The PDK used here is IHP SG13G2 with a modified .lib file: the timing, capacitance and power values were changed, while the .lef, .gds and wire RC files are unchanged. All results below are for the modified .lib, and differ from what the original PDK gives.

$ cat config.mk
export PLATFORM = ihp-sg13g2
export DESIGN_NAME = id_ex_stage_flat
export DESIGN_NICKNAME = d
export VERILOG_FILES = /design/src/rtl/id_ex_stage_if.sv /design/src/rtl/id_ex_stage.sv /design/src/flat_wrapper.sv
export SDC_FILE = /design/constraint.sdc
export NUM_CORES = 1
export LEC_CHECK = 0
export BUFFER_PORTS_ARGS = -buffer_cell sg13g2_buf_2
export CAP_MARGIN = 20
export CELL_PAD_IN_SITES_DETAIL_PLACEMENT = 1
export CELL_PAD_IN_SITES_GLOBAL_PLACEMENT = 1
export CORE_MARGIN = 20
export CORE_UTILIZATION = 37
export CTS_CLUSTER_DIAMETER = 120
export CTS_CLUSTER_SIZE = 6
export DETAILED_ROUTE_END_ITERATION = 10
export LIB_FILES = /design/modified/sg13g2_stdcell_typ_1p20V_25C.lib
export MAX_ROUTING_LAYER = Metal4
export PLACE_DENSITY_LB_ADDON = 0.25
export SLEW_MARGIN = 20
export SYNTH_ARGS = -nofsm -noshare
export SYNTH_HDL_FRONTEND = slang
export SYNTH_SLANG_ARGS = --single-unit
$ cat constraint.sdc
create_clock -name clk -period 1.7 [get_ports clk]
set_input_delay 0.085 -clock clk [delete_from_list [all_inputs] [get_ports clk]]
set_output_delay 0.085 -clock clk [all_outputs]
set_load 0.1 [all_outputs]
$ cat src/rtl/id_ex_stage_if.sv
// D/E boundary bundle: decode-side inputs, execute-side registered outputs, hazard signals.
interface id_ex_stage_if;
    localparam int unsigned XLEN = 32;
    localparam int unsigned REGW = 5;
    localparam int unsigned CNTW = 16;

    // Decode side
    logic            ValidD;
    logic            RegWriteD;
    logic            MemWriteD;
    logic            BranchD;
    logic            JumpD;
    logic            ALUSrcD;
    logic [1:0]      ResultSrcD;
    logic [2:0]      ALUControlD;
    logic [XLEN-1:0] RD1D;
    logic [XLEN-1:0] RD2D;
    logic [XLEN-1:0] ImmExtD;
    logic [XLEN-1:0] PCD;
    logic [XLEN-1:0] PCPlus4D;
    logic [REGW-1:0] Rs1D;
    logic [REGW-1:0] Rs2D;
    logic [REGW-1:0] RdD;
    logic            FlushE;
    logic            ClearCount;

    // Execute side
    logic            ValidE;
    logic            RegWriteE;
    logic            MemWriteE;
    logic            BranchE;
    logic            JumpE;
    logic            ALUSrcE;
    logic [1:0]      ResultSrcE;
    logic [2:0]      ALUControlE;
    logic [XLEN-1:0] RD1E;
    logic [XLEN-1:0] RD2E;
    logic [XLEN-1:0] ImmExtE;
    logic [XLEN-1:0] PCE;
    logic [XLEN-1:0] PCPlus4E;
    logic [REGW-1:0] Rs1E;
    logic [REGW-1:0] Rs2E;
    logic [REGW-1:0] RdE;

    // Hazard / monitoring
    logic            StallD;
    logic [CNTW-1:0] StallCount;

    modport master (
        output ValidD, RegWriteD, MemWriteD, BranchD, JumpD, ALUSrcD, ResultSrcD, ALUControlD,
               RD1D, RD2D, ImmExtD, PCD, PCPlus4D, Rs1D, Rs2D, RdD, FlushE, ClearCount,
        input  ValidE, RegWriteE, MemWriteE, BranchE, JumpE, ALUSrcE, ResultSrcE, ALUControlE,
               RD1E, RD2E, ImmExtE, PCE, PCPlus4E, Rs1E, Rs2E, RdE, StallD, StallCount
    );

    modport slave (
        input  ValidD, RegWriteD, MemWriteD, BranchD, JumpD, ALUSrcD, ResultSrcD, ALUControlD,
               RD1D, RD2D, ImmExtD, PCD, PCPlus4D, Rs1D, Rs2D, RdD, FlushE, ClearCount,
        output ValidE, RegWriteE, MemWriteE, BranchE, JumpE, ALUSrcE, ResultSrcE, ALUControlE,
               RD1E, RD2E, ImmExtE, PCE, PCPlus4E, Rs1E, Rs2E, RdE, StallD, StallCount
    );
endinterface

$ cat src/rtl/id_ex_stage.sv
// ID/EX pipeline register with load-use stall detection, flush bubbles and a stall counter.
module id_ex_stage (
    input  logic         clk,
    input  logic         rst_n,
    id_ex_stage_if.slave bus
);
    localparam int unsigned XLEN = 32;
    localparam int unsigned REGW = 5;
    localparam int unsigned CNTW = 16;

    logic            loadUse;
    logic            bubble;
    logic            ctlKeep;
    logic            dataKeep;
    logic [CNTW-1:0] stallCountQ;

    // Load in execute whose destination feeds a source of the real instruction in decode
    always_comb begin
        loadUse = bus.ValidE & bus.RegWriteE & (bus.ResultSrcE == 2'b01) &
                  (bus.RdE != REGW'(0)) & bus.ValidD &
                  ((bus.RdE == bus.Rs1D) | (bus.RdE == bus.Rs2D));
        bubble   = bus.FlushE | loadUse;
        ctlKeep  = ~bubble & bus.ValidD;
        dataKeep = ~bubble;
    end

    // A flush suppresses the stall: the decode slot is being squashed anyway
    assign bus.StallD     = loadUse & ~bus.FlushE;
    assign bus.StallCount = stallCountQ;

    // Pipeline register; controls zeroed for bubbles and invalid slots, data zeroed for bubbles only
    always_ff @(posedge clk or negedge rst_n) begin
        if (!rst_n) begin
            bus.ValidE      <= 1'b0;
            bus.RegWriteE   <= 1'b0;
            bus.MemWriteE   <= 1'b0;
            bus.BranchE     <= 1'b0;
            bus.JumpE       <= 1'b0;
            bus.ALUSrcE     <= 1'b0;
            bus.ResultSrcE  <= 2'b00;
            bus.ALUControlE <= 3'b000;
            bus.RD1E        <= XLEN'(0);
            bus.RD2E        <= XLEN'(0);
            bus.ImmExtE     <= XLEN'(0);
            bus.PCE         <= XLEN'(0);
            bus.PCPlus4E    <= XLEN'(0);
            bus.Rs1E        <= REGW'(0);
            bus.Rs2E        <= REGW'(0);
            bus.RdE         <= REGW'(0);
        end else begin
            bus.ValidE      <= ctlKeep;
            bus.RegWriteE   <= ctlKeep & bus.RegWriteD;
            bus.MemWriteE   <= ctlKeep & bus.MemWriteD;
            bus.BranchE     <= ctlKeep & bus.BranchD;
            bus.JumpE       <= ctlKeep & bus.JumpD;
            bus.ALUSrcE     <= ctlKeep & bus.ALUSrcD;
            bus.ResultSrcE  <= ctlKeep ? bus.ResultSrcD : 2'b00;
            bus.ALUControlE <= ctlKeep ? bus.ALUControlD : 3'b000;
            bus.RD1E        <= dataKeep ? bus.RD1D : XLEN'(0);
            bus.RD2E        <= dataKeep ? bus.RD2D : XLEN'(0);
            bus.ImmExtE     <= dataKeep ? bus.ImmExtD : XLEN'(0);
            bus.PCE         <= dataKeep ? bus.PCD : XLEN'(0);
            bus.PCPlus4E    <= dataKeep ? bus.PCPlus4D : XLEN'(0);
            bus.Rs1E        <= dataKeep ? bus.Rs1D : REGW'(0);
            bus.Rs2E        <= dataKeep ? bus.Rs2D : REGW'(0);
            bus.RdE         <= dataKeep ? bus.RdD : REGW'(0);
        end
    end

    // Saturating load-use stall counter; clear wins over increment
    always_ff @(posedge clk or negedge rst_n) begin
        if (!rst_n) begin
            stallCountQ <= CNTW'(0);
        end else if (bus.ClearCount) begin
            stallCountQ <= CNTW'(0);
        end else if (bus.StallD && (stallCountQ != {CNTW{1'b1}})) begin
            stallCountQ <= stallCountQ + CNTW'(1);
        end
    end
endmodule

$ cat src/flat_wrapper.sv
// flat-port wrapper written by rule: the top's interface ports become plain ports
module id_ex_stage_flat 
  (clk, rst_n, bus_ValidD, bus_RegWriteD, bus_MemWriteD, bus_BranchD, bus_JumpD, bus_ALUSrcD, bus_ResultSrcD, bus_ALUControlD, bus_RD1D, bus_RD2D, bus_ImmExtD, bus_PCD, bus_PCPlus4D, bus_Rs1D, bus_Rs2D, bus_RdD, bus_FlushE, bus_ClearCount, bus_ValidE, bus_RegWriteE, bus_MemWriteE, bus_BranchE, bus_JumpE, bus_ALUSrcE, bus_ResultSrcE, bus_ALUControlE, bus_RD1E, bus_RD2E, bus_ImmExtE, bus_PCE, bus_PCPlus4E, bus_Rs1E, bus_Rs2E, bus_RdE, bus_StallD, bus_StallCount);
  id_ex_stage_if bus_i ();
  input  logic clk;
  input  logic rst_n;
  input wire logic [$bits(bus_i.ValidD)-1:0] bus_ValidD;
  input wire logic [$bits(bus_i.RegWriteD)-1:0] bus_RegWriteD;
  input wire logic [$bits(bus_i.MemWriteD)-1:0] bus_MemWriteD;
  input wire logic [$bits(bus_i.BranchD)-1:0] bus_BranchD;
  input wire logic [$bits(bus_i.JumpD)-1:0] bus_JumpD;
  input wire logic [$bits(bus_i.ALUSrcD)-1:0] bus_ALUSrcD;
  input wire logic [$bits(bus_i.ResultSrcD)-1:0] bus_ResultSrcD;
  input wire logic [$bits(bus_i.ALUControlD)-1:0] bus_ALUControlD;
  input wire logic [$bits(bus_i.RD1D)-1:0] bus_RD1D;
  input wire logic [$bits(bus_i.RD2D)-1:0] bus_RD2D;
  input wire logic [$bits(bus_i.ImmExtD)-1:0] bus_ImmExtD;
  input wire logic [$bits(bus_i.PCD)-1:0] bus_PCD;
  input wire logic [$bits(bus_i.PCPlus4D)-1:0] bus_PCPlus4D;
  input wire logic [$bits(bus_i.Rs1D)-1:0] bus_Rs1D;
  input wire logic [$bits(bus_i.Rs2D)-1:0] bus_Rs2D;
  input wire logic [$bits(bus_i.RdD)-1:0] bus_RdD;
  input wire logic [$bits(bus_i.FlushE)-1:0] bus_FlushE;
  input wire logic [$bits(bus_i.ClearCount)-1:0] bus_ClearCount;
  output wire logic [$bits(bus_i.ValidE)-1:0] bus_ValidE;
  output wire logic [$bits(bus_i.RegWriteE)-1:0] bus_RegWriteE;
  output wire logic [$bits(bus_i.MemWriteE)-1:0] bus_MemWriteE;
  output wire logic [$bits(bus_i.BranchE)-1:0] bus_BranchE;
  output wire logic [$bits(bus_i.JumpE)-1:0] bus_JumpE;
  output wire logic [$bits(bus_i.ALUSrcE)-1:0] bus_ALUSrcE;
  output wire logic [$bits(bus_i.ResultSrcE)-1:0] bus_ResultSrcE;
  output wire logic [$bits(bus_i.ALUControlE)-1:0] bus_ALUControlE;
  output wire logic [$bits(bus_i.RD1E)-1:0] bus_RD1E;
  output wire logic [$bits(bus_i.RD2E)-1:0] bus_RD2E;
  output wire logic [$bits(bus_i.ImmExtE)-1:0] bus_ImmExtE;
  output wire logic [$bits(bus_i.PCE)-1:0] bus_PCE;
  output wire logic [$bits(bus_i.PCPlus4E)-1:0] bus_PCPlus4E;
  output wire logic [$bits(bus_i.Rs1E)-1:0] bus_Rs1E;
  output wire logic [$bits(bus_i.Rs2E)-1:0] bus_Rs2E;
  output wire logic [$bits(bus_i.RdE)-1:0] bus_RdE;
  output wire logic [$bits(bus_i.StallD)-1:0] bus_StallD;
  output wire logic [$bits(bus_i.StallCount)-1:0] bus_StallCount;
  assign bus_i.ValidD = bus_ValidD;
  assign bus_i.RegWriteD = bus_RegWriteD;
  assign bus_i.MemWriteD = bus_MemWriteD;
  assign bus_i.BranchD = bus_BranchD;
  assign bus_i.JumpD = bus_JumpD;
  assign bus_i.ALUSrcD = bus_ALUSrcD;
  assign bus_i.ResultSrcD = bus_ResultSrcD;
  assign bus_i.ALUControlD = bus_ALUControlD;
  assign bus_i.RD1D = bus_RD1D;
  assign bus_i.RD2D = bus_RD2D;
  assign bus_i.ImmExtD = bus_ImmExtD;
  assign bus_i.PCD = bus_PCD;
  assign bus_i.PCPlus4D = bus_PCPlus4D;
  assign bus_i.Rs1D = bus_Rs1D;
  assign bus_i.Rs2D = bus_Rs2D;
  assign bus_i.RdD = bus_RdD;
  assign bus_i.FlushE = bus_FlushE;
  assign bus_i.ClearCount = bus_ClearCount;
  assign bus_ValidE = bus_i.ValidE;
  assign bus_RegWriteE = bus_i.RegWriteE;
  assign bus_MemWriteE = bus_i.MemWriteE;
  assign bus_BranchE = bus_i.BranchE;
  assign bus_JumpE = bus_i.JumpE;
  assign bus_ALUSrcE = bus_i.ALUSrcE;
  assign bus_ResultSrcE = bus_i.ResultSrcE;
  assign bus_ALUControlE = bus_i.ALUControlE;
  assign bus_RD1E = bus_i.RD1E;
  assign bus_RD2E = bus_i.RD2E;
  assign bus_ImmExtE = bus_i.ImmExtE;
  assign bus_PCE = bus_i.PCE;
  assign bus_PCPlus4E = bus_i.PCPlus4E;
  assign bus_Rs1E = bus_i.Rs1E;
  assign bus_Rs2E = bus_i.Rs2E;
  assign bus_RdE = bus_i.RdE;
  assign bus_StallD = bus_i.StallD;
  assign bus_StallCount = bus_i.StallCount;
  id_ex_stage u_core (.clk(clk), .rst_n(rst_n), .bus(bus_i));
endmodule
$ cat ihp-sg13g2_excerpts/config.mk
# From ihp-sg13g2/config.mk (excerpt)
# The design's config.mk overrides what is set with ?=.
export DONT_USE_CELLS += \
sg13g2_lgcp_1 \
sg13g2_sighold \
sg13g2_slgcp_1 \
sg13g2_dfrbp_2
export IO_PLACER_V ?= Metal2
export IO_PLACER_H ?= Metal3
export MIN_ROUTING_LAYER    ?= Metal2
export MAX_ROUTING_LAYER    ?= Metal5
$ cat ihp-sg13g2_excerpts/tech.lef
# From ihp-sg13g2/lef/sg13g2_tech.lef (excerpt)
LAYER Metal1
  TYPE ROUTING ;
  DIRECTION HORIZONTAL ;
  PITCH 0.42 ;
  WIDTH 0.16 ;
END Metal1
LAYER Metal2
  TYPE ROUTING ;
  DIRECTION VERTICAL ;
  PITCH 0.48 ;
  WIDTH 0.20 ;
END Metal2
LAYER Metal3
  TYPE ROUTING ;
  DIRECTION HORIZONTAL ;
  PITCH 0.42 ;
  WIDTH 0.20 ;
END Metal3
LAYER Metal4
  TYPE ROUTING ;
  DIRECTION VERTICAL ;
  PITCH 0.48 ;
  WIDTH 0.20 ;
END Metal4
LAYER Metal5
  TYPE ROUTING ;
  DIRECTION HORIZONTAL ;
  PITCH 0.42 ;
  WIDTH 0.20 ;
END Metal5
# From ihp-sg13g2/lef/sg13g2_stdcell.lef (excerpt)
SITE CoreSite
  CLASS CORE ;
  SIZE 0.48 BY 3.78 ;
END CoreSite
$ cat ihp-sg13g2_excerpts/setRC.tcl
# From ihp-sg13g2/setRC.tcl (excerpt)
# Resistance in kohm and capacitance in pF, per um of wire. Final timing uses extracted values instead.
set_layer_rc -layer Metal2 -resistance 2.53519E-03 -capacitance 1.69121E-04
set_layer_rc -layer Metal3 -resistance 1.54329E-03 -capacitance 1.82832E-04
set_layer_rc -layer Metal4 -resistance 6.31424E-04 -capacitance 1.66454E-04
set_layer_rc -layer Metal5 -resistance 6.84051E-04 -capacitance 8.57431E-05
set_wire_rc -signal -resistance 2.07259E-03 -capacitance 1.73072E-04
set_wire_rc -clock -resistance 2.48603E-03 -capacitance 1.44812E-04
$ cat ihp-sg13g2_excerpts/modified/cells.lib
/* Modified .lib (not the original IHP SG13G2 values) */
/* Excerpt of the modified library that the flow read. It holds, for a selection of cell families,
   the type with the most instances after synthesis (run 1). It also covers part of the worst setup
   path after synthesis (run 1). Delay tables are given for some arcs of that path, cut to the rows
   and columns near its slews and loads. Where several tables fit an arc's edges, the slowest sets
   its delay; tables that set no delay on this path are left out. Further tables are examples, with
   their first few index points only. Everything else is left out. */
/* /design/modified/sg13g2_stdcell_typ_1p20V_25C.lib (modified) */
library (sg13g2_stdcell_typ_1p20V_25C) {
  delay_model : table_lookup;
  capacitive_load_unit (1,pf);
  leakage_power_unit : "1pW";
  time_unit : "1ns";
  voltage_unit : "1V";
  nom_voltage : 1.2;
  power_lut_template (POWER_7x7ds1) {
    variable_1 : input_transition_time;
    variable_2 : total_output_net_capacitance;
  }
  lu_table_template (TIMING_DELAY_7x7ds1) {
    variable_1 : input_net_transition;
    variable_2 : total_output_net_capacitance;
  }
  power_lut_template (passive_POWER_7x1ds1) {
    variable_1 : input_transition_time;
  }
  cell (sg13g2_a21oi_1) {
    area : 9.072;
    cell_leakage_power : 74.41;
    pin (Y) {
      direction : "output";
      function : "!((A1*A2)+B1)";
    }
    pin (A1) {
      direction : "input";
      capacitance : 0.00250155;
    }
    pin (A2) {
      direction : "input";
      capacitance : 0.00253108;
    }
    pin (B1) {
      direction : "input";
      capacitance : 0.00238898;
    }
  }
  cell (sg13g2_a22oi_1) {
    area : 10.8486;
    pin (Y) {
      direction : "output";
      function : "!((A1*A2)+(B1*B2))";
      timing () {
        related_pin : "A1";
        timing_sense : negative_unate;
        timing_type : combinational;
        when : "(A2 * B1)";
        cell_fall (TIMING_DELAY_7x7ds1) {
          index_1 ("0.0186, 0.0966, 0.174, 0.3294");
          index_2 ("0.001, 0.0234");
          values ( \
            "0.0400399, 0.125703", \
            "0.0684776, 0.163538", \
            "0.08682, 0.197207", \
            "0.112648, 0.250935" \
          );
        }
      }
    }
    pin (A1) {
      direction : "input";
      capacitance : 0.002576;
    }
    pin (A2) {
      direction : "input";
      capacitance : 0.00256942;
    }
    pin (B1) {
      direction : "input";
      capacitance : 0.00252143;
    }
    pin (B2) {
      direction : "input";
      capacitance : 0.00250277;
    }
  }
  cell (sg13g2_and4_1) {
    area : 14.5152;
    cell_leakage_power : 109.374;
    pin (X) {
      direction : "output";
      function : "(A*B*C*D)";
      timing () {
        related_pin : "A";
        timing_sense : positive_unate;
        timing_type : combinational;
        cell_rise (TIMING_DELAY_7x7ds1) {
          index_1 ("0.0186, 0.0966, 0.174");
          index_2 ("0.001, 0.0234, 0.039");
          values ( \
            "0.142229, 0.245812, 0.302772", \
            "0.179825, 0.284266, 0.341125", \
            "0.210531, 0.316119, 0.373356" \
          );
        }
      }
    }
    pin (A) {
      direction : "input";
      capacitance : 0.00232237;
    }
    pin (B) {
      direction : "input";
      capacitance : 0.00244587;
    }
    pin (C) {
      direction : "input";
      capacitance : 0.00244137;
    }
    pin (D) {
      direction : "input";
      capacitance : 0.00244917;
    }
  }
  cell (sg13g2_buf_2) {
    area : 9.072;
    pin (X) {
      direction : "output";
      function : "A";
      timing () {
        related_pin : "A";
        timing_sense : positive_unate;
        timing_type : combinational;
        cell_fall (TIMING_DELAY_7x7ds1) {
          index_1 ("0.0186, 0.0966");
          index_2 ("0.001, 0.0468");
          values ( \
            "0.0702049, 0.140953", \
            "0.111928, 0.184171" \
          );
        }
      }
    }
    pin (A) {
      direction : "input";
      capacitance : 0.00293357;
    }
  }
  cell (sg13g2_buf_8) {
    area : 23.5872;
    cell_leakage_power : 325.564;
    pin (X) {
      direction : "output";
      function : "A";
    }
    pin (A) {
      direction : "input";
      capacitance : 0.00959367;
    }
  }
  cell (sg13g2_dfrbpq_1) {
    area : 48.9888;
    cell_leakage_power : 428.833;
    pin (Q) {
      direction : "output";
      function : "IQ";
      timing () {
        related_pin : "CLK";
        timing_sense : non_unate;
        timing_type : rising_edge;
        cell_rise (TIMING_DELAY_7x7ds1) {
          index_1 ("0.0186, 0.0966");
          index_2 ("0.108, 0.18, 0.3");
          values ( \
            "0.579481, 0.832435, 1.25383", \
            "0.627719, 0.880835, 1.30306" \
          );
        }
      }
    }
    pin (CLK) {
      direction : "input";
      capacitance : 0.00240962;
      internal_power () {
        rise_power (passive_POWER_7x1ds1) {
          index_1 ("0.0186, 0.0966");
          values ( \
            "0.00729089, 0.00703593" \
          );
        }
      }
    }
    pin (D) {
      direction : "input";
      capacitance : 0.00123507;
    }
    pin (RESET_B) {
      direction : "input";
      capacitance : 0.00442539;
    }
    ff (IQ,IQN) {
      clear : "RESET_B'";
      clocked_on : "CLK";
      next_state : "D";
    }
  }
  cell (sg13g2_inv_1) {
    area : 5.4432;
    cell_leakage_power : 27.7214;
    pin (Y) {
      direction : "output";
      function : "!(A)";
      timing () {
        related_pin : "A";
        timing_sense : negative_unate;
        timing_type : combinational;
        cell_rise (TIMING_DELAY_7x7ds1) {
          index_1 ("0.0186, 0.0966");
          index_2 ("0.001, 0.0234");
          values ( \
            "0.0191252, 0.0789541", \
            "0.0370451, 0.118462" \
          );
        }
      }
      internal_power () {
        related_pin : "A";
        rise_power (POWER_7x7ds1) {
          index_1 ("0.0186, 0.0966, 0.174");
          index_2 ("0.001, 0.0234");
          values ( \
            "0.00142727, 0.00183538", \
            "0.00142684, 0.0016082", \
            "0.00159932, 0.00155584" \
          );
        }
      }
    }
    pin (A) {
      direction : "input";
      capacitance : 0.00246601;
    }
  }
  cell (sg13g2_mux2_1) {
    area : 18.144;
    cell_leakage_power : 177.364;
    pin (X) {
      direction : "output";
      function : "(!S*A0)+(S*A1)";
      timing () {
        related_pin : "A0";
        timing_sense : positive_unate;
        timing_type : combinational;
        cell_rise (TIMING_DELAY_7x7ds1) {
          index_1 ("0.0186, 0.0966, 0.174");
          index_2 ("0.001, 0.0234");
          values ( \
            "0.0637652, 0.120764", \
            "0.0924288, 0.149696", \
            "0.111934, 0.169922" \
          );
        }
      }
    }
    pin (A0) {
      direction : "input";
      capacitance : 0.00261372;
    }
    pin (A1) {
      direction : "input";
      capacitance : 0.00271153;
    }
    pin (S) {
      direction : "input";
      capacitance : 0.00474729;
    }
  }
  cell (sg13g2_nand4_1) {
    area : 10.8864;
    cell_leakage_power : 41.2073;
    pin (Y) {
      direction : "output";
      function : "!(A*B*C*D)";
      timing () {
        related_pin : "A";
        timing_sense : negative_unate;
        timing_type : combinational;
        cell_rise (TIMING_DELAY_7x7ds1) {
          index_1 ("0.0186, 0.0966");
          index_2 ("0.001, 0.0234, 0.039");
          values ( \
            "0.0354307, 0.117978, 0.174186", \
            "0.0682829, 0.174197, 0.232102" \
          );
        }
      }
    }
    pin (A) {
      direction : "input";
      capacitance : 0.00284232;
    }
    pin (B) {
      direction : "input";
      capacitance : 0.00298024;
    }
    pin (C) {
      direction : "input";
      capacitance : 0.00299878;
    }
    pin (D) {
      direction : "input";
      capacitance : 0.00296935;
    }
  }
  cell (sg13g2_nor2_1) {
    area : 7.2576;
    cell_leakage_power : 32.3402;
    pin (Y) {
      direction : "output";
      function : "!(A+B)";
      internal_power () {
        related_pin : "B";
        rise_power (POWER_7x7ds1) {
          index_1 ("0.0186, 0.0966, 0.174");
          index_2 ("0.001, 0.0234, 0.039");
          values ( \
            "0.0011594, 0.00137625, 0.00137755", \
            "0.0011161, 0.00124478, 0.00126322", \
            "0.00119608, 0.0012333, 0.00124318" \
          );
        }
      }
    }
    pin (A) {
      direction : "input";
      capacitance : 0.00304068;
    }
    pin (B) {
      direction : "input";
      capacitance : 0.00291906;
    }
  }
  cell (sg13g2_nor3_1) {
    area : 9.072;
    pin (Y) {
      direction : "output";
      function : "!(A+B+C)";
      timing () {
        related_pin : "A";
        timing_sense : negative_unate;
        timing_type : combinational;
        cell_rise (TIMING_DELAY_7x7ds1) {
          index_1 ("0.0186, 0.0966, 0.174");
          index_2 ("0.001, 0.0234, 0.039");
          values ( \
            "0.0967259, 0.347259, 0.519299", \
            "0.128948, 0.38176, 0.55434", \
            "0.148517, 0.409101, 0.58195" \
          );
        }
      }
    }
    pin (A) {
      direction : "input";
      capacitance : 0.00301098;
    }
    pin (B) {
      direction : "input";
      capacitance : 0.00302226;
    }
    pin (C) {
      direction : "input";
      capacitance : 0.00289876;
    }
  }
  cell (sg13g2_o21ai_1) {
    area : 9.072;
    cell_leakage_power : 58.2544;
    pin (Y) {
      direction : "output";
      function : "!((A1+A2)*B1)";
      timing () {
        related_pin : "A1";
        timing_sense : negative_unate;
        timing_type : combinational;
        cell_rise (TIMING_DELAY_7x7ds1) {
          index_1 ("0.0186, 0.0966");
          index_2 ("0.001, 0.0234");
          values ( \
            "0.0828835, 0.277297", \
            "0.118232, 0.31748" \
          );
        }
      }
    }
    pin (A1) {
      direction : "input";
      capacitance : 0.00360756;
    }
    pin (A2) {
      direction : "input";
      capacitance : 0.00357444;
    }
    pin (B1) {
      direction : "input";
      capacitance : 0.0034343;
    }
  }
  cell (sg13g2_or3_2) {
    area : 14.5152;
    cell_leakage_power : 117.566;
    pin (X) {
      direction : "output";
      function : "(A+B+C)";
      timing () {
        related_pin : "A";
        timing_sense : positive_unate;
        timing_type : combinational;
        cell_rise (TIMING_DELAY_7x7ds1) {
          index_1 ("0.0186, 0.0966, 0.174");
          index_2 ("0.001, 0.0468, 0.078");
          values ( \
            "0.0700006, 0.139238, 0.18053", \
            "0.11115, 0.181052, 0.222224", \
            "0.140632, 0.212441, 0.253494" \
          );
        }
      }
    }
    pin (A) {
      direction : "input";
      capacitance : 0.00253398;
    }
    pin (B) {
      direction : "input";
      capacitance : 0.00247111;
    }
    pin (C) {
      direction : "input";
      capacitance : 0.00234878;
    }
  }
  cell (sg13g2_xor2_1) {
    area : 14.5152;
    cell_leakage_power : 146.005;
    pin (X) {
      direction : "output";
      function : "(A^B)";
      timing () {
        related_pin : "A";
        timing_sense : non_unate;
        timing_type : combinational;
        cell_fall (TIMING_DELAY_7x7ds1) {
          index_1 ("0.3294, 0.6408");
          index_2 ("0.001, 0.0234, 0.039");
          values ( \
            "0.144935, 0.319645, 0.411045", \
            "0.188711, 0.421654, 0.533374" \
          );
        }
      }
    }
    pin (A) {
      direction : "input";
      capacitance : 0.00568782;
    }
    pin (B) {
      direction : "input";
      capacitance : 0.00508425;
    }
  }
}
(results with the modified .lib)
# Word-level counts from Yosys, hierarchy flattened
# Cells that the tools add are included.
totals:
  register_bits: 202
  input_bits: 190
  out_inout_bits: 203
classes:
  addsub: 1
  eq_ne: 4
  muxes: 12
  bitwise: 16
  reduce_logical: 3
ops:
  columns: ["op", "n"]
  rows:
  - ["2-to-1 mux 32 bit", 5]
  - ["2-to-1 mux 16 bit", 2]
  - ["adder 16 x 1 -> 16 bit (second input constant)", 1]
  - ["inequality test 16 bit (second input constant)", 1]
  - ["2-to-1 mux 5 bit", 3]
  - ["AND 1 bit", 12]
  - ["== test 5 bit", 2]
  - ["nonzero test 5 bit", 1]
  - ["2-to-1 mux 3 bit", 1]
  - ["== test 2 x 1 -> 1 bit (second input constant)", 1]
  - ["2-to-1 mux 2 bit", 1]
  - ["NOT 1 bit", 2]
  - ["bitwise OR 1 bit", 2]
  - ["nonzero test 2 bit", 1]
  - ["logical AND 1 bit", 1]

# Depth between registers and ports, before layout
# Gate-level depths: netlist (run 1).
logic_depth:
  depth_word: 9
  depth_mapped: 8
  depth_no_buf: 5

# Worst setup path after synthesis (run 1)
# OpenSTA, ideal clock, no wires.
synth_timing:
  path_type: "reg-to-output"
  start: "register, netlist name u_core.bus.RdE[0]"
  end: "output bus_StallD"
  t_arrival_ps: 2154
  slack_ps: -539
  path_stages_with_launch: 7
  n_path_buf: 2
  path_cell_list: "dfrbpq_1 -> xor2_1 -> nor3_1 -> a22oi_1 -> buf_2 -> buf_2 -> nor2_1"
synth_between:
  elab_chain_cells: 5
synth_lines:
  columns: ["item", "line_no", "source"]
  rows:
  - ["nonzero test 5 bit", "id_ex_stage.sv:20", "(bus.RdE != REGW'(0)) & bus.ValidD &"]
  - ["AND 1 bit", "id_ex_stage.sv:19", "loadUse = bus.ValidE & bus.RegWriteE & (bus.ResultSrcE == 2'b01) &"]
  - ["AND 1 bit", "id_ex_stage.sv:20", null]
  - ["AND 1 bit *", "id_ex_stage.sv:20", null]
  - ["AND 1 bit *", "id_ex_stage.sv:28", "assign bus.StallD = loadUse & ~bus.FlushE;"]
  - ["to (decl)", "flat_wrapper.sv:41", "output wire logic [$bits(bus_i.StallD)-1:0] bus_StallD;"]
# Mark *: on every way between the ends. The rest lies on a longest branch, timed or not.

# Worst setup path in the final report (run 1)
layout_timing:
  start: "register, netlist name u_core.bus.RdE[0]"
  end: "output bus_StallD"
layout_between:
  elab_chain_cells: 5
layout_lines:
  columns: ["item", "line_no"]
  rows:
  - ["nonzero test 5 bit", "id_ex_stage.sv:20"]
  - ["AND 1 bit", "id_ex_stage.sv:19"]
  - ["AND 1 bit", "id_ex_stage.sv:20"]
  - ["AND 1 bit *", "id_ex_stage.sv:20"]
  - ["AND 1 bit *", "id_ex_stage.sv:28"]
# Marked as above.

# The excerpt's cells in the synthesized netlist (run 1)
synth_cells_by_type:
  columns: ["lib_cell", "n", "area_um2"]
  rows:
  - ["dfrbpq_1", 202, 9895.7]
  - ["nor2_1", 195, 1415.2]
  - ["inv_1", 192, 1045.1]
  - ["nor3_1", 20, 181.4]
  - ["buf_8", 13, 306.6]
  - ["mux2_1", 13, 235.9]
  - ["xor2_1", 10, 145.2]
  - ["buf_2", 7, 63.5]
  - ["nand4_1", 6, 65.3]
  - ["and4_1", 3, 43.5]
  - ["a21oi_1", 3, 27.2]
  - ["o21ai_1", 3, 27.2]
  - ["or3_2", 2, 29.0]
  - ["a22oi_1", 1, 10.8]
  - ["other types (12)", 44, 479.0]
  - ["all cells", 714, 13970.8]

# Slew, load and delay along the worst setup path after synthesis (run 1)
# OpenSTA, ideal clock, no wires.
synth_launch:
  path_type: "reg-to-output"
  launch_clock_arrival_ns: 0.0000
synth_path_arcs:
  columns: ["lib_cell", "pins", "edge_in_out", "input_transition_ns", "load_pF", "arc_delay_ns", "out_arrival_ns"]
  rows:
  - ["dfrbpq_1", "CLK->Q", "rise->rise", 0.0000, 0.1145, 0.5907, 0.5907]
  - ["xor2_1", "A->X", "rise->fall", 0.5947, 0.0030, 0.2028, 0.7935]
  - ["nor3_1", "A->Y", "fall->rise", 0.1305, 0.0026, 0.1553, 0.9488]
  - ["a22oi_1", "A1->Y", "rise->fall", 0.1124, 0.0064, 0.0959, 1.0446]
  - ["buf_2", "A->X", "fall->fall", 0.0696, 0.0358, 0.1520, 1.1966]
  - ["buf_2", "A->X", "fall->fall", 0.0768, 0.0352, 0.1549, 1.3515]
  - ["nor2_1", "A->Y", "fall->rise", 0.0759, 0.1000, 0.8024, 2.1539]
synth_path_end:
  t_arrival_ns: 2.1539
  t_required_ns: 1.6150
  slack_ns: -0.5389

(results with the modified .lib)
==> out/metrics.yaml, run 1 <==
status: "completed"
fin_skew_ns: 0.00938
fin_util_pct: 63.1
synth_ff_type: "dfrbpq_1"
viasPerCell: 5.17
via_count: 7301
synth_nets: 904
worstMarginPinSlew_ns: 0.283
fin_crit_ns: 1.62
num-fill-cells: 2245
clk_path_buf_depth: 3
layout-drive-gt1-share_pct: 36.4
grt-ovfl-total: 0
crit_type: "reg -> out"
diodes: 0
wirelength_mm: 49.1
cts_tree: "done"
synthesis.area_um2: 14000
cp.arrival_ns: 1.54
r2r_end: "u_core.bus.RD1E[11]"
cp-start-kind: "flip-flop"
grtUsageTotal_pct: 15.8
required_ns: 1.62
synth_most_common_cell: "dfrbpq_1"
regToRegStartpoint: "u_core.bus.RdE[0]"
powerDensity_nw_per_um2: 444
drv_cap: 0
drv_slew: 0
yosysSeqAreaShare_pct: 70.8
r2r_cells: 8
postSynthCellCount: 714
leakagePower_nw: 524
h-tree-depth: 3
ant_nets: 0
reg2reg_slack_ns: 0.08
gp_congestion: 0.770
path_clk_slew_ns: 0.03
yosys-top-cells-area: "dfrbpq_1 71%, nor2_1 10%, inv_1 7.5%, buf_8 2.2%, mux2_1 1.7%"
dr.first_iter.drc_count: 458
cp_max_fo: 5
fmax_ghz: 0.616
post_dp_cell_area_um2: 17800
drcViolationCount: 0
yosys-top-cells-count: "202 x dfrbpq_1, 195 x nor2_1, 192 x inv_1, 20 x nor3_1"
dieArea_um2: 54900
tapcell.inserted: 0
ys_ff_latch: 202
initial_core_util_pct: 38.1
placed_cells: 1163
cts_inserted_buffers: 43
rsz0062_at_grt: "true"
io_buffer_count: 392
ioPinCount: 393
nets: 1591
fin_cells: 1413
chipHeight_um: 234
synth_cell_types: 26
grt_pass1_vias: 7781
stdcell_area_um2: 23100
clkSinkCount: 202
yosysWarnings: 1
highest_layer: "Metal4"
vdd_drop_max_mv: 9.90
dr_wl_metal3_mm: 17.6
netlist.area_leader.share_pct: 70.8
area_delta_synth_final_pct: 65.6
insertion_delay_ns: 0.37
dp_hpwl_mm: 30.8
hold_viol_final: 0
antenna_found_initial: 0
grt_pass1_wl_mm: 68.6
core_area_um2: 36700
dieWidth_um: 234
slew-limit-headroom_pct: 88.7
drt_pass1_iterations: 4
grt_max_degree: 9
clock-root-buffer: "buf_8"
synth_top_cell_by_area: "dfrbpq_1"
rows: 50
drv_fanout: 0
min_period_over_period_pct: 95.5
holdCritPathClass: "in -> async"
worst_setup_path_end_kind: "output port"
setup_viol: 0
dr_wl_metal4_mm: 1.80
avgSynthCellArea_um2: 19.6
wl_metal2_mm: 29.7
wl_per_cell_um: 34.7
-- how the worst max path moves through the flow --
stage,startpoint,end,slack [ns],cells after the start
after floorplan,u_core.bus.StallCount[1],u_core.bus.StallCount[12],-0.01,7
after global placement,u_core.bus.RdE[0],u_core.bus.RD1E[17],0.03,8
after detailed placement,u_core.bus.RdE[3],u_core.bus.ImmExtE[31],-0.01,9
after CTS,u_core.bus.RdE[3],bus_StallD,-0.02,7
after global routing,u_core.bus.RdE[0],bus_StallD,-0.04,7
final,u_core.bus.RdE[0],bus_StallD,0.08,7
-- where the power goes --
group / switching [mW] / internal (mW)
Combinational: 1.17 / 0.384
Sequential: 0.0510 / 4.38
Clock: 1.70 / 2.58
-- flip-flops by register name, indices dropped and copies added (netlist names) --
| register | count |
|---|---|
| u_core.bus.Rs1E | 5 |
| u_core.bus.BranchE | 1 |
| u_core.bus.ResultSrcE | 2 |
| u_core.bus.PCE | 32 |
| u_core.bus.ALUSrcE | 1 |
| u_core.bus.RD2E | 32 |
| u_core.bus.StallCount | 16 |
| u_core.bus.PCPlus4E | 32 |
| u_core.bus.JumpE | 1 |
| u_core.bus.RD1E | 32 |
| u_core.bus.ImmExtE | 32 |
| u_core.bus.RdE | 5 |
| u_core.bus.RegWriteE | 1 |
| u_core.bus.MemWriteE | 1 |
| u_core.bus.ValidE | 1 |
| u_core.bus.Rs2E | 5 |
| u_core.bus.ALUControlE | 3 |
-- metal layers --
layer	vias up	global-route usage [%]
Metal2	3523	32.8
Metal3	164	14.7
Metal4	0	0.384
Metal5	-	-
Metal1	3614	-
-- per-stage QoR --
| step | hold WS [ns] | setup slack [ns] | setup TNS (ns) | power [mW] |
|---|---|---|---|---|
| 5_1_grt | 0.00243 | -0.0450 | -0.0750 | 10.6 |
| 4_1_cts | 0.0155 | -0.0227 | -0.0227 | 10.1 |
| 3_3_place_gp | 0.256 | 0.0267 | 0 | 5.72 |
| 6_report | 0.0341 | 0.0759 | 0 | 10.3 |
| 3_5_place_dp | 0.259 | -0.0120 | -0.0290 | 5.74 |
| 2_1_floorplan | 0.184 | -0.0118 | -0.0229 | 5.35 |
-- cell families (layout without fill, tap and decap cells) --
kind of cell | Yosys count | after routing | synth area share [%]
muxes | 13 | 13 | 1.69
and+or+nand+nor | 260 | 260 | 15.0
buffers and inverters | 222 | 921 | 11.0
DFF | 202 | 202 | 70.8
xor gates and xnor gates | 10 | 10 | 1.04
AOI/OAI and AO/OA | 7 | 7 | 0.467
-- layout by cell type, fill, tap and decap left out, types with 4 or more instances in the layout --
cell type,n
nor2_1,191
nor2b_1,11
inv_1,199
buf_2,409
dfrbpq_1,182
buf_4,11
dfrbpq_2,20
nor3_1,18
nand2_1,5
nand3_1,5
xor2_1,10
nor2_2,4
buf_1,59
buf_16,40
mux2_1,13
dlygate4sd3_1,186
nand4_1,6
nor3_2,5
buf_8,16
-- cell type report --
cell class	count	area [um^2]	area share, %
clock inverters	8	45.4	0.196
clock buffers	49	2030	8.76
inverters	192	1050	4.52
multi-input cells	290	2590	11.2
repair buffers	672	7500	32.4
flip-flops and latches	202	9930	42.9
-- worst max-delay path: stages (launching register included) --
cell	delay, ns
dfrbpq_2	0.26
xor2_1	0.14
nor3_2	0.14
a22oi_1	0.11
buf_2	0.15
buf_8	0.10
nor2_2	0.11
buf_8	0.16
-- repair_timing --
action	in CTS	in global routing
hold buffers	186	0
setup endpoints to repair	11	149
setup buffers	1	6
gates resized for setup	6	33
pin swaps	1	8
hold endpoints to repair	186	0
No activity file was read; power rests on OpenSTA's default activity.
==> run 2: changes to the inputs <==
- BUFFER_PORTS_ARGS: -buffer_cell sg13g2_buf_2 -> unset
- CORE_UTILIZATION: 37 -> 47
- DONT_BUFFER_PORTS: unset -> 1
- SETUP_SLACK_MARGIN: unset -> 0.3
- SLEW_MARGIN: 20 -> 30
(results with the modified .lib)
==> out/metrics.yaml, run 2 (synthesized netlist as in run 1, its figures left out) <==
cp_top_family: "buffers and inverters"
cts_inserted_buffers: 43
viasPerCell: 6.31
drcViolationCount: 0
h-tree-depth: 3
area_delta_synth_final_pct: 58.9
cp.arrival_ns: 1.96
cp-start-kind: "flip-flop"
grt_util_metal2_pct: 37.1
powerDensity_nw_per_um2: 469
worst-path-buf-inv: 4
via_count: 6659
num-fill-cells: 1425
wl_per_cell_um: 51.6
timing.hold.ws_ns: -0.113
status: "finished, violations left"
wirelength_mm: 54.5
ioPinCount: 393
antenna_found_initial: 0
drv_slew: 0
cp_max_fo: 7
vdd_drop_max_mv: 11.9
crit_type: "reg -> reg"
leakagePower_nw: 306
grt_pass1_wl_mm: 64.1
cp_slowest_stage_delay_ns: 0.28
dieWidth_um: 212
top_usage_layer: "Metal2"
gr-usage-metal4_pct: 0.531
rsz0062_at_grt: "true"
worst_setup_path_end_kind: "flip-flop"
slowest_stage: "dfrbpq_2"
io_buffer_count: 0
final_cell_mix: "202 x inv_1, 189 x dlygate4sd3_1, 177 x nor2_2, 177 x dfrbpq_1, 79 x buf_16"
initial_core_util_pct: 48.9
layout-drive-gt1-share_pct: 33.7
tapcell.inserted: 0
min_period_over_period_pct: 103
grtUsageTotal_pct: 18.5
clk_path_buf_depth: 3
clkSinkCount: 202
fin_crit_ns: 1.74
drv_cap: 0
setup_viol: 80
cpMostUsedCell: "buf_16"
violations: "hold timing, fanout limit, setup timing"
rows: 44
insertion_delay_ns: 0.38
fin_setup_tns_ns: -1.38
drt_pass1_iterations: 4
setup_slack_ns: -0.0430
diodes: 0
core_area_um2: 28600
power_mw: 10.4
clock-root-buffer: "buf_8"
path_clk_slew_ns: 0.03
post-place-ws_ns: -0.129
nets: 1231
required_ns: 1.91
dr.first_iter.drc_count: 530
gp_congestion: 0.804
layout_commonest_cell: "inv_1"
cts_tree: "done"
cp_cell_sequence: "xor2_1 -> nor3_2 -> a22oi_1 -> o21ai_1 -> buf_4 -> buf_8 -> buf_16 -> buf_16 -> nor2_2"
ant_nets: 0
slew-limit-headroom_pct: 75.0
hold_viol_final: 114
grt-ovfl-total: 0
holdCritPathClass: "in -> async"
chipHeight_um: 212
fmax_ghz: 0.574
drv_fanout: 1
grtUsagemetal3_pct: 18.1
grt_max_degree: 203
dp_hpwl_mm: 26.7
dieArea_um2: 45100
worstMarginPinSlew_ns: 0.628
grt_pass1_vias: 6481
fin_skew_ns: 0.0159
==> run 2: cell types whose count changed in the layout (fill, tap and decap cells not counted), moves of 3 or more <==
cell / change
buf_16: +39
dlygate4sd3_1: +3
buf_2: -396
nor2_2: +173
buf_1: -5
buf_8: +9
dfrbpq_1: -5
nor3_2: +18
nor2_1: -173
dfrbpq_2: +5
nor3_1: -18
inv_1: +3
buf_4: -10
==> run 2: metrics by stage <==
step	instance area, um^2	utilization [%]	cells
floorplan	15400	-	714
finish	22200	77.7	1056
CTS	21100	73.9	997
global route	22200	77.7	1056
global placement	15100	52.8	752
detailed placement	15100	52.8	753
==> run 2: what timing repair did <==
item                                   4_1_cts  5_1_grt
endpoints found under the hold margin      272       32
resized for setup                           93       46
pin swaps                                   11       24
hold buffers                               167       22
setup buffers                               17       32
setup endpoints to repair                  198      203
==> run 2: path summary, 6_finish.rpt <==
kind / depth (start not counted) / startpoint / end / slack [ns]
max: 9 / u_core.bus.RdE[2] / u_core.bus.Rs1E[1] / -0.04
min reg2reg: 2 / u_core.bus.StallCount[15] / u_core.bus.StallCount[15] / 0.41
max in group asynchronous: 1 / rst_n / u_core.bus.PCPlus4E[23] / 1.09
min in group clk: 4 / bus_FlushE / u_core.bus.StallCount[15] / 0.05
min: 0 / rst_n / u_core.bus.RD2E[1] / -0.11
max reg2reg: 9 / u_core.bus.RdE[2] / u_core.bus.Rs1E[1] / -0.04
==> run 2: where the power goes <==
| part | internal [mW] | switching [mW] | total, mW |
|---|---|---|---|
| Clock | 2.59 | 1.86 | 4.45 |
| Sequential | 4.38 | 0.830 | 5.21 |
| Combinational | 0.363 | 0.387 | 0.750 |
==> run 2: per-layer routing <==
| metal | part of all wire (%) | vias to the layer above | wire (um) |
|---|---|---|---|
| Metal5 | 0 | - | 0 |
| Metal4 | 4.8 | 0 | 2600 |
| Metal3 | 38 | 229 | 20700 |
| Metal2 | 57 | 3535 | 31300 |
| Metal1 | - | 2895 | - |
==> run 2: layout make-up <==
| class | count | area [um^2] | share of cell area [%] |
|---|---|---|---|
| clock buffers | 49 | 2030 | 9.13 |
| multi-input cells | 290 | 3370 | 15.2 |
| repair buffers | 312 | 5760 | 25.9 |
| inverters | 192 | 1050 | 4.71 |
| clock inverters | 11 | 61.7 | 0.278 |
| flip-flops and latches | 202 | 9940 | 44.8 |
==> run 3: changes to the inputs <==
- RECOVER_POWER: unset -> 50
(results with the modified .lib)
==> out/metrics.yaml, run 3 (synthesized netlist as in run 1, its figures left out) <==
cp-start-kind: "flip-flop"
h-tree-depth: 3
clock-root-buffer: "buf_8"
layout_commonest_cell: "inv_1"
cts_tree: "done"
area_delta_synth_final_pct: 58.9
drcViolationCount: 0
grt-ovfl-total: 0
ioPinCount: 393
layout-drive-gt1-share_pct: 33.5
hold_viol_final: 112
setup_slack_ns: -0.0571
dieArea_um2: 45100
fin_util_pct: 77.7
slew-limit-headroom_pct: 75.0
vdd_drop_max_mv: 11.9
dr.first_iter.drc_count: 520
fmax_ghz: 0.569
antenna_found_initial: 0
path_clk_slew_ns: 0.03
grt_pass1_wl_mm: 64.1
setup_viol: 84
core_area_um2: 28600
reg2reg_slack_ns: -0.06
placed_cells: 753
grt_max_degree: 203
via_count: 6673
rsz0062_at_grt: "true"
dp_hpwl_mm: 26.7
holdCritPathClass: "in -> async"
required_ns: 1.91
fin_skew_ns: 0.0173
drv_slew: 0
stdcell_area_um2: 22200
drt_pass1_iterations: 4
regToRegStartpoint: "u_core.bus.RdE[2]"
cts_inserted_buffers: 43
insertion_delay_ns: 0.38
viasPerCell: 6.32
wl_per_cell_um: 51.6
ant_nets: 0
cp.arrival_ns: 1.97
diodes: 0
clkSinkCount: 202
worst_setup_path_end_kind: "flip-flop"
timing.hold.ws_ns: -0.112
drv_fanout: 1
power_mw: 10.4
post_dp_cell_area_um2: 15100
powerDensity_nw_per_um2: 469
fin_crit_ns: 1.76
violations: "hold timing, fanout limit, setup timing"
gp_congestion: 0.804
r2r_cells: 9
tapcell.inserted: 0
highest_layer: "Metal4"
cp_max_fo: 6
grt_pass1_vias: 6481
rows: 44
wl_metal2_mm: 31.3
min_period_over_period_pct: 103
drv_cap: 0
dr_wl_metal4_mm: 2.53
grtUsageTotal_pct: 18.5
crit_type: "reg -> reg"
dieWidth_um: 212
final_cell_mix: "202 x inv_1, 189 x dlygate4sd3_1, 177 x nor2_2, 177 x dfrbpq_1, 79 x buf_16"
initial_core_util_pct: 48.9
nets: 1231
chipHeight_um: 212
worstMarginPinSlew_ns: 0.628
io_buffer_count: 0
r2r_end: "u_core.bus.StallCount[3]"
clk_path_buf_depth: 3
dr_wl_metal3_mm: 20.6
status: "finished, violations left"
wirelength_mm: 54.5
fin_cells: 1056
leakagePower_nw: 306
==> run 3: repair_timing <==
| action | in CTS | in global routing |
|---|---|---|
| hold endpoints to repair | 272 | 32 |
| gates resized for setup | 93 | 46 |
| setup buffers | 17 | 32 |
| hold buffers | 167 | 22 |
| setup endpoints to repair | 198 | 203 |
| pin swaps | 11 | 24 |
==> run 3: layout make-up <==
cell class                 count  area (um^2)
timing repair buffer         312         5750
multi-input combinational    290         3370
clock buffer                  49         2030
fill                        1423         6380
inverter                     192         1050
sequential                   202         9940
clock inverter                11         61.7
==> run 3: stage by stage <==
step	worst slack [ns]	TNS (ns)
2_1_floorplan	-0.00452	-0.00721
4_1_cts	0.0535	0
3_5_place_dp	-0.129	-0.977
5_1_grt	-0.139	-10.86
6_report	-0.0571	-1.55
3_3_place_gp	0.0953	0
==> run 3: how the worst max path moves through the flow <==
stage,start,end,slack [ns],cells after the start
floorplan,u_core.bus.StallCount[1],u_core.bus.StallCount[12],-0.005,7
global placement,u_core.bus.RdE[3],u_core.bus.ImmExtE[14],0.1,8
detailed placement,u_core.bus.RdE[2],u_core.bus.PCE[30],-0.13,9
CTS,u_core.bus.RdE[2],bus_StallD,0.05,7
global route,u_core.bus.RdE[2],u_core.bus.RD2E[0],-0.14,9
finish,u_core.bus.RdE[2],u_core.bus.StallCount[3],-0.06,9
==> run 3: worst max-delay path, cell delays in order (launching register included) <==
cell and delay (ns):
dfrbpq_2 0.28, xor2_1 0.18, nor3_2 0.15, a22oi_1 0.12, buf_2 0.14, buf_8 0.10, buf_8 0.08, buf_8 0.09
nor4_2 0.26, mux2_1 0.20
==> run 3: metal layers <==
| metal | vias up | global-route usage [%] |
|---|---|---|
| Metal5 | - | - |
| Metal4 | 0 | 0.531 |
| Metal3 | 221 | 18.1 |
| Metal2 | 3555 | 37.1 |
| Metal1 | 2897 | - |
==> run 3: power by group <==
part | switching [mW] | total (mW) | internal [mW]
registers | 0.830 | 5.21 | 4.38
logic | 0.387 | 0.750 | 0.363
clock network | 1.86 | 4.45 | 2.59
total | 3.07 | 10.4 | 7.34
